$ cat src/rtl/rx_packet_parser.sv
// Receive-side packet field splitter. Consumes assembled bytes from the RX shift
// register plus the EOP strobe, checks sync and PID, streams data bytes to the
// RX FIFO and reports packet completion or a sticky framing error.
module rx_packet_parser #(
  parameter logic [7:0]  SYNC_BYTE      = 8'h80,
  parameter int unsigned MAX_DATA_BYTES = 66,
  parameter int unsigned CNT_W          = 7
) (
  input  logic             clk,
  input  logic             rst,
  input  logic             byte_valid,
  input  logic [7:0]       rcv_byte,
  input  logic             eop,
  output logic [3:0]       rx_pid,
  output logic             pid_valid,
  output logic [7:0]       rx_data,
  output logic             data_strobe,
  output logic [CNT_W-1:0] byte_count,
  output logic             packet_done,
  output logic             rx_error,
  output logic             busy
);

  typedef enum logic [2:0] {
    StIdle,
    StPid,
    StData,
    StDone,
    StErr
  } state_e;

  localparam logic [CNT_W-1:0] MaxCount = CNT_W'(MAX_DATA_BYTES);
  localparam logic [CNT_W-1:0] CountOne = CNT_W'(1);

  state_e state_q;
  logic   pid_ok;
  logic   at_max;

  // PID byte carries its own check nibble: upper nibble is the complement of the lower.
  always_comb begin
    pid_ok = (rcv_byte[7:4] == ~rcv_byte[3:0]);
    at_max = (byte_count == MaxCount);
  end

  // Packet FSM; every output is a register updated in the same transition.
  always_ff @(posedge clk) begin
    if (rst) begin
      state_q     <= StIdle;
      rx_pid      <= 4'h0;
      pid_valid   <= 1'b0;
      rx_data     <= 8'h00;
      data_strobe <= 1'b0;
      byte_count  <= '0;
      packet_done <= 1'b0;
      rx_error    <= 1'b0;
    end else begin
      pid_valid   <= 1'b0;
      data_strobe <= 1'b0;
      packet_done <= 1'b0;
      unique case (state_q)
        StIdle: begin
          // eop is meaningless before a sync has been seen.
          if (byte_valid) begin
            if (rcv_byte == SYNC_BYTE) begin
              state_q    <= StPid;
              rx_error   <= 1'b0;
              byte_count <= '0;
            end else begin
              state_q  <= StErr;
              rx_error <= 1'b1;
            end
          end
        end
        StPid: begin
          // A PID arriving together with eop is a complete token/handshake packet.
          if (byte_valid) begin
            if (pid_ok) begin
              rx_pid    <= rcv_byte[3:0];
              pid_valid <= 1'b1;
              state_q   <= eop ? StDone : StData;
            end else begin
              state_q  <= StErr;
              rx_error <= 1'b1;
            end
          end else if (eop) begin
            state_q  <= StErr;
            rx_error <= 1'b1;
          end
        end
        StData: begin
          if (byte_valid) begin
            if (at_max) begin
              // Overflow wins over a coincident eop; the count stays at the limit.
              state_q  <= StErr;
              rx_error <= 1'b1;
            end else begin
              rx_data     <= rcv_byte;
              data_strobe <= 1'b1;
              byte_count  <= byte_count + CountOne;
              if (eop) begin
                state_q <= StDone;
              end
            end
          end else if (eop) begin
            state_q <= StDone;
          end
        end
        StDone: begin
          // byte_count is left intact for the controller to read.
          packet_done <= 1'b1;
          state_q     <= StIdle;
        end
        StErr: begin
          if (eop) begin
            state_q <= StIdle;
          end
        end
        default: begin
          state_q <= StIdle;
        end
      endcase
    end
  end

  // Busy whenever a packet (good or bad) is still being framed.
  always_comb begin
    busy = (state_q != StIdle);
  end

endmodule

$ cat config.mk
export PLATFORM = ihp-sg13g2
export DESIGN_NAME = rx_packet_parser
export DESIGN_NICKNAME = d
export VERILOG_FILES = /design/src/rtl/rx_packet_parser.sv
export SDC_FILE = /design/constraint.sdc
export NUM_CORES = 1
export LEC_CHECK = 0
export ABC_AREA = 1
export ABC_CLOCK_PERIOD_IN_PS = 2800
export BUFFER_PORTS_ARGS = -buffer_cell sg13g2_buf_4
export CELL_PAD_IN_SITES_DETAIL_PLACEMENT = 1
export CELL_PAD_IN_SITES_GLOBAL_PLACEMENT = 2
export CORE_AREA = 18 18 104 107
export CTS_CLUSTER_DIAMETER = 150
export DETAILED_ROUTE_END_ITERATION = 7
export DIE_AREA = 0 0 122 125
export PLACE_DENSITY = 0.86
export RECOVER_POWER = 100
export SLEW_MARGIN = 20
export SYNTH_ARGS = -nofsm -noshare
export SYNTH_HDL_FRONTEND = slang
export SYNTH_SLANG_ARGS = --single-unit
$ cat constraint.sdc
create_clock -name clk -period 2.8 [get_ports clk]
set_input_delay 0.56 -clock clk [delete_from_list [all_inputs] [get_ports clk]]
set_output_delay 0.56 -clock clk [all_outputs]
set_load 0.01 [all_outputs]
* Word level (Yosys, flattened, before mapping) *
Cells that the tools add are included.

operators by class
  equality and inequality tests = 15
  add/subtract/negate cells = 1
  mux-type cells = 27
  bitwise gates (word level) = 5
  reductions and logical operators = 11

operators by type and width
  cell                                                                    number
  7-bit 2-to-1 mux                                                        4
  3-bit 2-to-1 mux                                                        9
  7-bit case mux with 2 select lines                                      1
  2-bit != test (second input constant)                                   6
  3-bit case mux with 4 select lines                                      1
  1-bit 2-to-1 mux                                                        11
  3-bit AND reduction                                                     3
  8-bit equality test (second input constant)                             1
  7-bit by 1-bit adder with 7-bit output (second input constant)          1
  7-bit equality test (second input constant)                             1
  3-bit by 2-bit equality test with 1-bit output (second input constant)  2
  3-bit != test (second input constant)                                   2
  6-bit AND reduction                                                     1
  3-bit nonzero test                                                      2
  3-bit OR reduction                                                      2
  5-bit AND reduction                                                     1
  4-bit equality test                                                     1
  1-bit inverter                                                          4
  4-bit inverter                                                          1
  3-bit by 1-bit equality test with 1-bit output (second input constant)  1
  3-bit equality test (second input constant)                             1
  3-bit logical NOT                                                       1
  1-bit case mux with 3 select lines                                      1
  2-bit nonzero test                                                      1

word-level totals
  logic and storage cells = 67
  flip-flop bits (word level) = 26
  output and inout bits = 24
  input port bits = 12

* Logic depth before layout (Yosys ltp) *
Gate-level depths: netlist of the first run.

  depth in word-level cells = 5
  gate-level depth with buffers = 9
  depth with buffers taken out = 9

* Least setup slack after synthesis of the first run *
OpenSTA, ideal clock, no wires.

  path kind = input to register
  start point = in rcv_byte[1]
  end point = reg byte_count[5]
  path slack = 1538 ps
  arrival time = 1143 ps
  data required time = 2680 ps
  path buffers = 0
  stages = 7
  setup time = 120 ps
  path through = nor2_2 nand3_1 o21ai_1 nand3_1 nor2b_2 nor2_1 nor2_2

between the ends
  word-level cells in the longest chain between the ends = 3

RTL lines
  item                                  line  text
  from (decl)                           12    input logic [7:0] rcv_byte,
  8-bit equality test                   64    if (rcv_byte == SYNC_BYTE) begin
  2-bit != test (no source line)        -
  5-bit AND reduction (no source line)  -
  to (signal assigned)                  99    byte_count <= byte_count + CountOne;
  to (decl)                             18    output logic [CNT_W-1:0] byte_count,

No other way between the ends.
A chain may end at the register's enable or synchronous reset.

* Worst setup path after layout of the first run *
  start point = in byte_valid
  end point = reg rx_data[5]

between the ends
  word-level cells in the longest chain between the ends = 1

RTL lines
  item                                  line  text
  from (decl)                           11    input logic byte_valid,
  3-bit AND reduction (no source line)  -
  to (signal assigned)                  97    rx_data <= rcv_byte;
  to (decl)                             16    output logic [7:0] rx_data,

No other way between the ends.

==> qor.yml, run 1 <==
setup_viol: 0
whs_endpoint: "rx_data[1]$_SDFFE_PP0P_"
synthTopCellsByCount: "nand2_1, inv_1, dfrbpq_1"
grt_max_degree: 9
yosys.area.top_type: "dfrbpq_1"
period_share: 0.518
seq_area_um2: 1270
hold_viol: 0
root_buffer: "buf_4"
gr-usage-all-layers: 0.0520
place_inst: 246
rr_endpoint: "rx_data[5]$_SDFFE_PP0P_"
hp-class: "reg -> reg"
rows: 23
die_h_um: 125
crit_arrival_ps: 1530
synth_area_leaders: "dfrbpq_1, nand2_1, a21oi_1"
worst-slew-pin-transition_ps: 253
fp.dieArea_um2: 15300
post_route_cells_drive_above_1_share: 0.0830
critPathKind: "in -> reg"
ys_seq_elements: 26
timing.final.ws_setup_ps: 1350
status: "finished clean"
hold_path_depth: 2
post-place-ws_ps: 1250
wl_per_cell_um: 21.2
core_um2: 7430
via_count: 1293
power_mw: 0.772
routed_wl_mm: 5.35
min_from: "rx_data[1]$_SDFFE_PP0P_"
fillerInstances: 559
n_tap_cell: 0
fmax_ghz: 0.689
synth_flop_cell: "dfrbpq_1"
drv_fanout: 0
cts_htree_levels: 2
clock_skew_ps: 4.83
rr_startpoint: "state_q[2]$_SDFFE_PP0P_"
power_leakage_nw: 246
place.gp.congestion: 0.456
start_kind: "input pin"
dr.pass1.iters: 2
n_antenna_cell: 0
antenna_found_initial: 0
critPathRequiredTime_ps: 2880
synth.most_common_cell: "nand2_1"
multi_input_area_um2: 1070
clockBufferDepth: 2
cts_hold_buffers: 0
tns_ps: 0
cts_tree: "built"
clk_latency_ps: 200
critical_path.max_fanout: 8
pin_count: 36
ant_nets: 0
powerDensity_nw_per_um2: 237
cts_sinks: 26
drtIter0Drc: 37
synth_cell_types: 23
drc: 0
die_w_um: 122
maxSlewViolCount: 0
ctsResizeCount: 0
placement.io_buffers: 35
synth_top_area_frac: 0.493
max-cap-violations: 0
synth-warning-count: 1
grt_pass1_vias: 1427
relSlewSlack: 0.899
via_per_inst: 5.11
irDropWorstVdd_v: 0.00149
fin_cells: 253
end_kind: "flip-flop"
rr_worst_depth: 8
initial_core_util: 0.348
syn_area_per_cell_um2: 14.0
hpwl_mm: 4.33
period_needed_ps: 1450
cts.clk_slew.worst_paths_ps: 50
timing.hold.ws_ps: 287
layout.nets: 265
yosysSeqAreaShare: 0.493
grt_overflow_total: 0
cts_setup_buffers: 0
grt_pass1_wl_mm: 8.73
area_growth_pct: 26.2
syn_inst: 184
synth_area_um2: 2580
final_util: 0.439
placed_area_um2: 3260
grt_setup_unrepaired: "false"
final_cell_area_um2: 3260
timing.reg2reg.setup_slack_ps: 1370
cts_inserted_buffers: 5
[worst max-delay path by stage]
stage	from	slack [ps]	endpoint
4_1_cts	rcv_byte[0]	1460	rx_pid[3]$_SDFFE_PP0P_
2_1_floorplan	rcv_byte[1]	1540	byte_count[5]$_SDFFE_PP0P_
5_1_grt	state_q[2]$_SDFFE_PP0P_	1150	rx_data[0]$_SDFFE_PP0P_
6_report	byte_valid	1350	rx_data[5]$_SDFFE_PP0P_
3_5_place_dp	rcv_byte[0]	1250	rx_pid[0]$_SDFFE_PP0P_
3_3_place_gp	byte_valid	1260	rx_data[4]$_SDFFE_PP0P_
[sequential cells by signal, indices dropped and copies added, names as in the netlist]
name,count
rx_error,1
rx_pid,4
byte_count,7
rx_data,8
pid_valid,1
data_strobe,1
packet_done,1
state_q,3
[layout make-up]
type / count / area share
clock buffer: 5 / 0.0223
timing repair buffer: 41 / 0.151
sequential: 26 / 0.391
clock inverter: 2 / 0.00334
tie: 26 / 0.0579
multi-input combinational: 125 / 0.327
inverter: 28 / 0.0473
[worst max-delay path, cell delays in order]
cell and delay (ps):
buf_1 80, inv_1 90, nor2_1 110, nand2_1 200, buf_1 160, buf_1 160
o21ai_1 120, a21oi_1 50
[layer usage]
metal / part of all wire / routed length (um) / global-route usage
Metal5: 0 / 0 / 0
Metal4: 0.0022 / 12 / 0
Metal3: 0.42 / 2250 / 0.0824
Metal2: 0.58 / 3090 / 0.130
[cell usage in the layout, fill, tap and decap left out, types with 6 or more instances in the layout]
master         synthesis  routed
nor3_1                 6       6
nand3_1               10      10
nor2b_1                5       6
buf_1                  2      14
nor2_1                14      18
dfrbpq_1              26      26
dlygate4sd2_1          0      18
a21oi_1               23      23
inv_1                 27      29
buf_4                  1      14
o21ai_1               15      15
tiehi                  1      26
nand2_1               31      34
[cells by family after synthesis]
kind of cell    share of synthesized area
simple gates                        0.286
flops                               0.493
buf+inv                            0.0801
compound gates                      0.138
other cells                       0.00281
[power by group]
group	switching, mW	total [mW]	internal, mW
clock	0.0838	0.152	0.0683
sequential	0.00810	0.525	0.516
combinational	0.0576	0.0955	0.0378
total	0.149	0.772	0.623
No activity file was read; power rests on OpenSTA's default activity.
==> run 2: changes to the inputs <==
ABC_CLOCK_PERIOD_IN_PS = 1200   (was 2800)
CORE_AREA = 18 18 112 115   (was 18 18 104 107)
DIE_AREA = 0 0 130 133   (was 0 0 122 125)
PLACE_DENSITY = 0.77   (was 0.86)
clock period = 1.2 ns   (was 2.8 ns; I/O delays follow)
==> run 2 against run 1 <==
Clock-buffer cell count unchanged. Worst setup slack worse by 1200 ps. Utilization down 6.1 points. Sequential power up 130%. Worst hold slack worse by 100 ps. Cell area up 2.4%. Die area up 13%. Clock power up 130%. Combinational power rose to 2.5 times the previous value. Critical path depth down 4. Global-route usage down 0.65 points. Power up 140%. Largest power group unchanged. Highest routed layer unchanged.
==> qor.yml, run 2 (synthesis results as in run 1) <==
final_cell_area_um2: 3340  # +2.4%
timing.final.ws_setup_ps: 113  # -1240 ps
start_kind: "flip-flop"
root_buffer: "buf_4"
cts_hold_buffers: 0  # unchanged
globalRoute.busiestLayer: "Metal2"
irDropWorstVdd_v: 0.00511  # +240%
tns_ps: 0  # unchanged
cts_sinks: 26  # unchanged
cts_htree_levels: 2  # unchanged
die_w_um: 130  # +6.6%
crit_arrival_ps: 850  # -680 ps
worst-slew-pin-transition_ps: 246  # -6.05 ps
wl_per_cell_um: 20.7  # -2.0%
fp.dieArea_um2: 17300  # +13%
layout.nets: 272  # +2.6%
rr_startpoint: "byte_count[4]$_SDFFE_PP0P_"
max-cap-violations: 0  # unchanged
top_regs: "rx_data x8, byte_count x7, rx_pid x4"
layout_commonest_cell: "nand2_1"
cts.clk_slew.worst_paths_ps: 50  # about the same
final_util: 0.377  # -0.0615
use_metal4: 0  # unchanged
place_inst: 253  # +2.8%
setup_viol: 0  # unchanged
grt_pass1_vias: 1465  # +2.7%
clk_latency_ps: 200  # about the same
largest_reg_flops: 8  # unchanged
seq_area_um2: 1280  # +0.28%
drtIter0Drc: 62  # +68%
hp-class: "in -> reg"
fmax_ghz: 0.920
powerDensity_nw_per_um2: 546  # +130%
relSlewSlack: 0.902  # +0.00241
hpwl_mm: 4.48  # +3.6%
pin_count: 36  # unchanged
dr.pass1.iters: 4  # +2
post-place-ws_ps: 42.7  # -1200 ps
placed_area_um2: 3330  # +2.1%
critPathKind: "reg -> out"
maxSlewViolCount: 0  # unchanged
post_route_cells_drive_above_1_share: 0.146  # +0.0631
metal3_usage: 0.0678  # -0.0146
grt_pass1_wl_mm: 8.70  # -0.33%
die_h_um: 133  # +6.4%
placement.io_buffers: 35  # unchanged
critPathRequiredTime_ps: 960  # -1920 ps
regMostFlops: "rx_data"
critical_path.max_fanout: 5  # -3
cts_tree: "built"
grt_max_degree: 9  # unchanged
end_kind: "primary output"
timing.reg2reg.setup_slack_ps: 120  # -1250 ps
place.gp.congestion: 0.464  # +1.8%
clock_skew_ps: 4.77  # -0.0627 ps
fin_cells: 260  # +2.8%
routed_wl_mm: 5.39  # +0.71%
period_needed_ps: 1090
via_count: 1303  # +0.77%
drv_fanout: 0  # unchanged
initial_core_util: 0.292  # -0.0557
n_tap_cell: 0  # unchanged
fillerInstances: 677  # +21%
via_per_inst: 5.01  # -1.9%
startpoint: "state_q[1]$_SDFFE_PP0P_"
gr-usage-all-layers: 0.0455  # -0.00647
power_leakage_nw: 329  # +34%
status: "finished clean"
grt_setup_unrepaired: "true"
crit_end: "busy"
rr_endpoint: "rx_error$_SDFFE_PP0P_"
grt_overflow_total: 0  # unchanged
final_cell_mix: "nand2_1, inv_1, tiehi"
period_share: 0.906
rr_worst_depth: 5  # -3
n_antenna_cell: 0  # unchanged
use_metal2: 0.122  # -0.00784
hold_viol: 0  # unchanged
clockBufferDepth: 2  # unchanged
area_growth_pct: 29.2
drc: 0  # unchanged
ant_nets: 0  # unchanged
cts_inserted_buffers: 5  # unchanged
antenna_found_initial: 0  # unchanged
core_um2: 8850  # +19%
rows: 25  # +8.7%
multi_input_area_um2: 1100  # +3.4%
-- run 2: changes by cell type in the layout (fill, tap and decap cells not counted), sizes merged --
cell / before / now
buf: 28 / 42
dlygate4sd1: 0 / 1
dlygate4sd2: 18 / 10
-- run 2: area by class of cell --
class	instances	share of cell area
clock buffers	5	0.0217
tie cells	26	0.0565
repair buffers	48	0.159
clock inverters	2	0.00326
flip-flops and latches	26	0.383
inverters	28	0.0462
multi-input cells	125	0.330
-- run 2: worst min-delay path by stage --
stage | start | endpoint | slack (ps) | depth (start not counted)
detailed placement | rx_data[0]$_SDFFE_PP0P_ | rx_data[0]$_SDFFE_PP0P_ | 280 | 2
floorplan | rx_data[0]$_SDFFE_PP0P_ | rx_data[0]$_SDFFE_PP0P_ | 290 | 2
global route | rst | data_strobe$_SDFF_PP0_ | 170 | 2
finish | rst | data_strobe$_SDFF_PP0_ | 180 | 2
CTS | rst | data_strobe$_SDFF_PP0_ | 180 | 2
global placement | rx_data[2]$_SDFFE_PP0P_ | rx_data[2]$_SDFFE_PP0P_ | 280 | 2
-- run 2: power by group --
| group | switching, mW | total [mW] | internal [mW] |
|---|---|---|---|
| clock network | 0.193 | 0.353 | 0.159 |
| registers | 0.0214 | 1.23 | 1.21 |
| logic | 0.139 | 0.242 | 0.103 |
-- run 2: critical path, cell delays in order, from the launching register on --
cell and delay [ps]:
dfrbpq_2 230, inv_1 70, nand2_1 80, buf_1 90, dlygate4sd1_1 180
-- run 2: what timing repair did --
action	in CTS	in global routing
resized for setup	0	4
setup endpoints to repair	0	7
setup buffers	0	1
endpoints found under the hold margin	0	0
-- run 2: per-stage QoR --
| stage | power (mW) | hold slack [ps] |
|---|---|---|
| floorplan | 1.38 | 290 |
| global placement | 1.50 | 281 |
| detailed placement | 1.50 | 282 |
| CTS | 1.85 | 178 |
| global route | 1.92 | 170 |
| finish | 1.82 | 183 |
-- run 2: per-layer routing --
layer	vias up	routed length [um]
Metal5	-	0
Metal4	0	48
Metal3	7	2220
Metal2	561	3120
Metal1	735	-
==> run 3: changes to the inputs <==
==> constraint.sdc (replaced) <==
create_clock -name clk -period 1.2 [get_ports clk]
set_input_delay 0.24 -clock clk [delete_from_list [all_inputs] [get_ports clk]]
set_output_delay 0.24 -clock clk [all_outputs]
set_load 0.02 [all_outputs]
==> run 3 against run 2 <==
Die area did not move. Largest power group unchanged. Register-to-register slack about the same. Via count increased by 0.15%. Critical endpoint is now rx_error$_SDFFE_PP0P_. Worst setup slack improved by 3.8 ps. Critical path type is now reg -> reg. Sequential power about the same. Clock power hardly changed. Routed wire length down 0.15%. Combinational power barely moved. Utilization is 0.90 points lower. Global-route usage did not move. Clock-buffer cell count stayed put.
==> qor.yml, run 3 (synthesis results as in run 1) <==
post_route_cells_drive_above_1_share: 0.146  # unchanged
fmax_ghz: 0.923  # +0.35%
cellInternalPower_mw: 1.46  # -0.48%
cts.clk_slew.worst_paths_ps: 50  # about the same
grt_overflow_total: 0  # unchanged
regMostFlops: "rx_data"
cts_sinks: 26  # unchanged
die_h_um: 133  # unchanged
irDropWorstVdd_v: 0.00510  # -0.29%
end_kind: "flip-flop"
critPathRequiredTime_ps: 1270  # +310 ps
n_tap_cell: 0  # unchanged
clock_skew_ps: 4.90  # +0.126 ps
power_mw: 1.82  # about the same
crit_arrival_ps: 1160  # +310 ps
placed_area_um2: 3330  # unchanged
timing.hold.ws_ps: 183  # -0.00100 ps
via_count: 1305  # +0.15%
gr-usage-all-layers: 0.0455  # unchanged
hold_viol: 0  # unchanged
maxSlewViolCount: 0  # unchanged
max-cap-violations: 0  # unchanged
rows: 25  # unchanged
via_per_inst: 5.02  # +0.15%
clockBufferDepth: 2  # unchanged
ant_nets: 0  # unchanged
clkPwrFrac: 0.193  # about the same
grt_max_degree: 9  # unchanged
drc: 0  # unchanged
period_share: 0.903  # -0.00319
routed_wl_mm: 5.38  # -0.15%
drtIter0Drc: 62  # unchanged
hp-class: "in -> reg"
cts_hold_buffers: 0  # unchanged
slowest_stage: "dfrbpq_1"
largest_reg_flops: 8  # unchanged
top_regs: "rx_data x8, byte_count x7, rx_pid x4"
hold_path_depth: 2  # unchanged
swShare: 0.198  # +0.00451
die_w_um: 130  # unchanged
powerDensity_nw_per_um2: 560  # +2.5%
placement.io_buffers: 35  # unchanged
grt_setup_unrepaired: "true"
p_seq_frac: 0.673  # about the same
clk_latency_ps: 200  # about the same
core_um2: 8850  # unchanged
layout.nets: 272  # unchanged
antenna_found_initial: 0  # unchanged
relSlewSlack: 0.902  # unchanged
drv_fanout: 0  # unchanged
cts_tree: "built"
dr.pass1.iters: 4  # unchanged
start_kind: "flip-flop"
critical_path.max_fanout: 5  # unchanged
status: "finished clean"
setup_viol: 0  # unchanged
cts_inserted_buffers: 5  # unchanged
period_needed_ps: 1080  # -3.83 ps
layout_commonest_cell: "buf_1"
final_cell_mix: "buf_1, nand2_1, inv_1"
p_sw_mw: 0.362  # +2.4%
grt_pass1_vias: 1465  # unchanged
final_cell_area_um2: 3260  # -2.4%
slowest_delay_ps: 220  # about the same
rr_worst_depth: 5  # unchanged
power_leakage_nw: 333  # +1.2%
place.gp.congestion: 0.464  # unchanged
root_buffer: "buf_4"
worst-slew-pin-transition_ps: 246  # unchanged
p_comb_frac: 0.134  # about the same
area_growth_pct: 26.1
critPathKind: "reg -> reg"
initial_core_util: 0.292  # unchanged
hpwl_mm: 4.48  # unchanged
grt_pass1_wl_mm: 8.70  # unchanged
pin_count: 36  # unchanged
n_antenna_cell: 0  # unchanged
crit_chain: "nor3_1, nand2_2, o21ai_1, nand3_1, a21oi_1"
wl_per_cell_um: 20.7  # -0.15%
cts_htree_levels: 2  # unchanged
fp.dieArea_um2: 17300  # unchanged
==> run 3: cell type report <==
cell class	count	area, um2
Clock inverter	2	10.9
Clock buffer	5	72.6
Tie cell	26	189
Inverter	28	154
Multi-Input combinational cell	125	1100
Fill cell	686	5590
Sequential cell	26	1280
Timing Repair Buffer	48	452
==> run 3: stage by stage <==
step	utilization	setup WS [ps]	cells	setup TNS, ps
floorplan	-	230	209	0
global placement	0.377	73.0	253	0
detailed placement	0.377	42.7	253	0
global route	0.368	-21.9	260	-38.1
finish	0.368	117	260	0
CTS	0.386	40.2	260	0
==> run 3: final timing paths <==
| check | start | end | slack [ps] |
|---|---|---|---|
| setup / recovery | byte_count[4]$_SDFFE_PP0P_ | rx_error$_SDFFE_PP0P_ | 120 |
| hold / removal | rst | data_strobe$_SDFF_PP0_ | 180 |
| hold reg to reg | rx_data[6]$_SDFFE_PP0P_ | rx_data[6]$_SDFFE_PP0P_ | 290 |
| setup reg to reg | byte_count[4]$_SDFFE_PP0P_ | rx_error$_SDFFE_PP0P_ | 120 |
==> run 3: repair_timing <==
action,4_1_cts,5_1_grt
setup buffers,0,1
endpoints found under the setup margin,0,7
resized for setup,0,4
==> run 3: layer usage <==
metal / global-route usage / wire (um) / up-vias
Metal1: - / - / 735
Metal2: 0.122 / 3110 / 563
Metal3: 0.0678 / 2230 / 7
Metal4: 0 / 48 / 0
Metal5: 0 / 0 / -
==> run 3: critical path: cells and delay by family (launching register included) <==
kind / cells / cell delay (ps)
AO/OA/AOI/OAI: 2 / 270
flip-flops: 1 / 220
AND/OR/NAND/NOR: 3 / 470
==> run 3: power by group through the flow <==
stage / Clock [mW] / Combinational (mW) / Sequential (mW)
2_1_floorplan: 0 / 0.148 / 1.25
3_3_place_gp: 0 / 0.264 / 1.24
3_5_place_dp: 0 / 0.262 / 1.24
4_1_cts: 0.371 / 0.264 / 1.23
5_1_grt: 0.408 / 0.280 / 1.23
6_report: 0.352 / 0.244 / 1.23
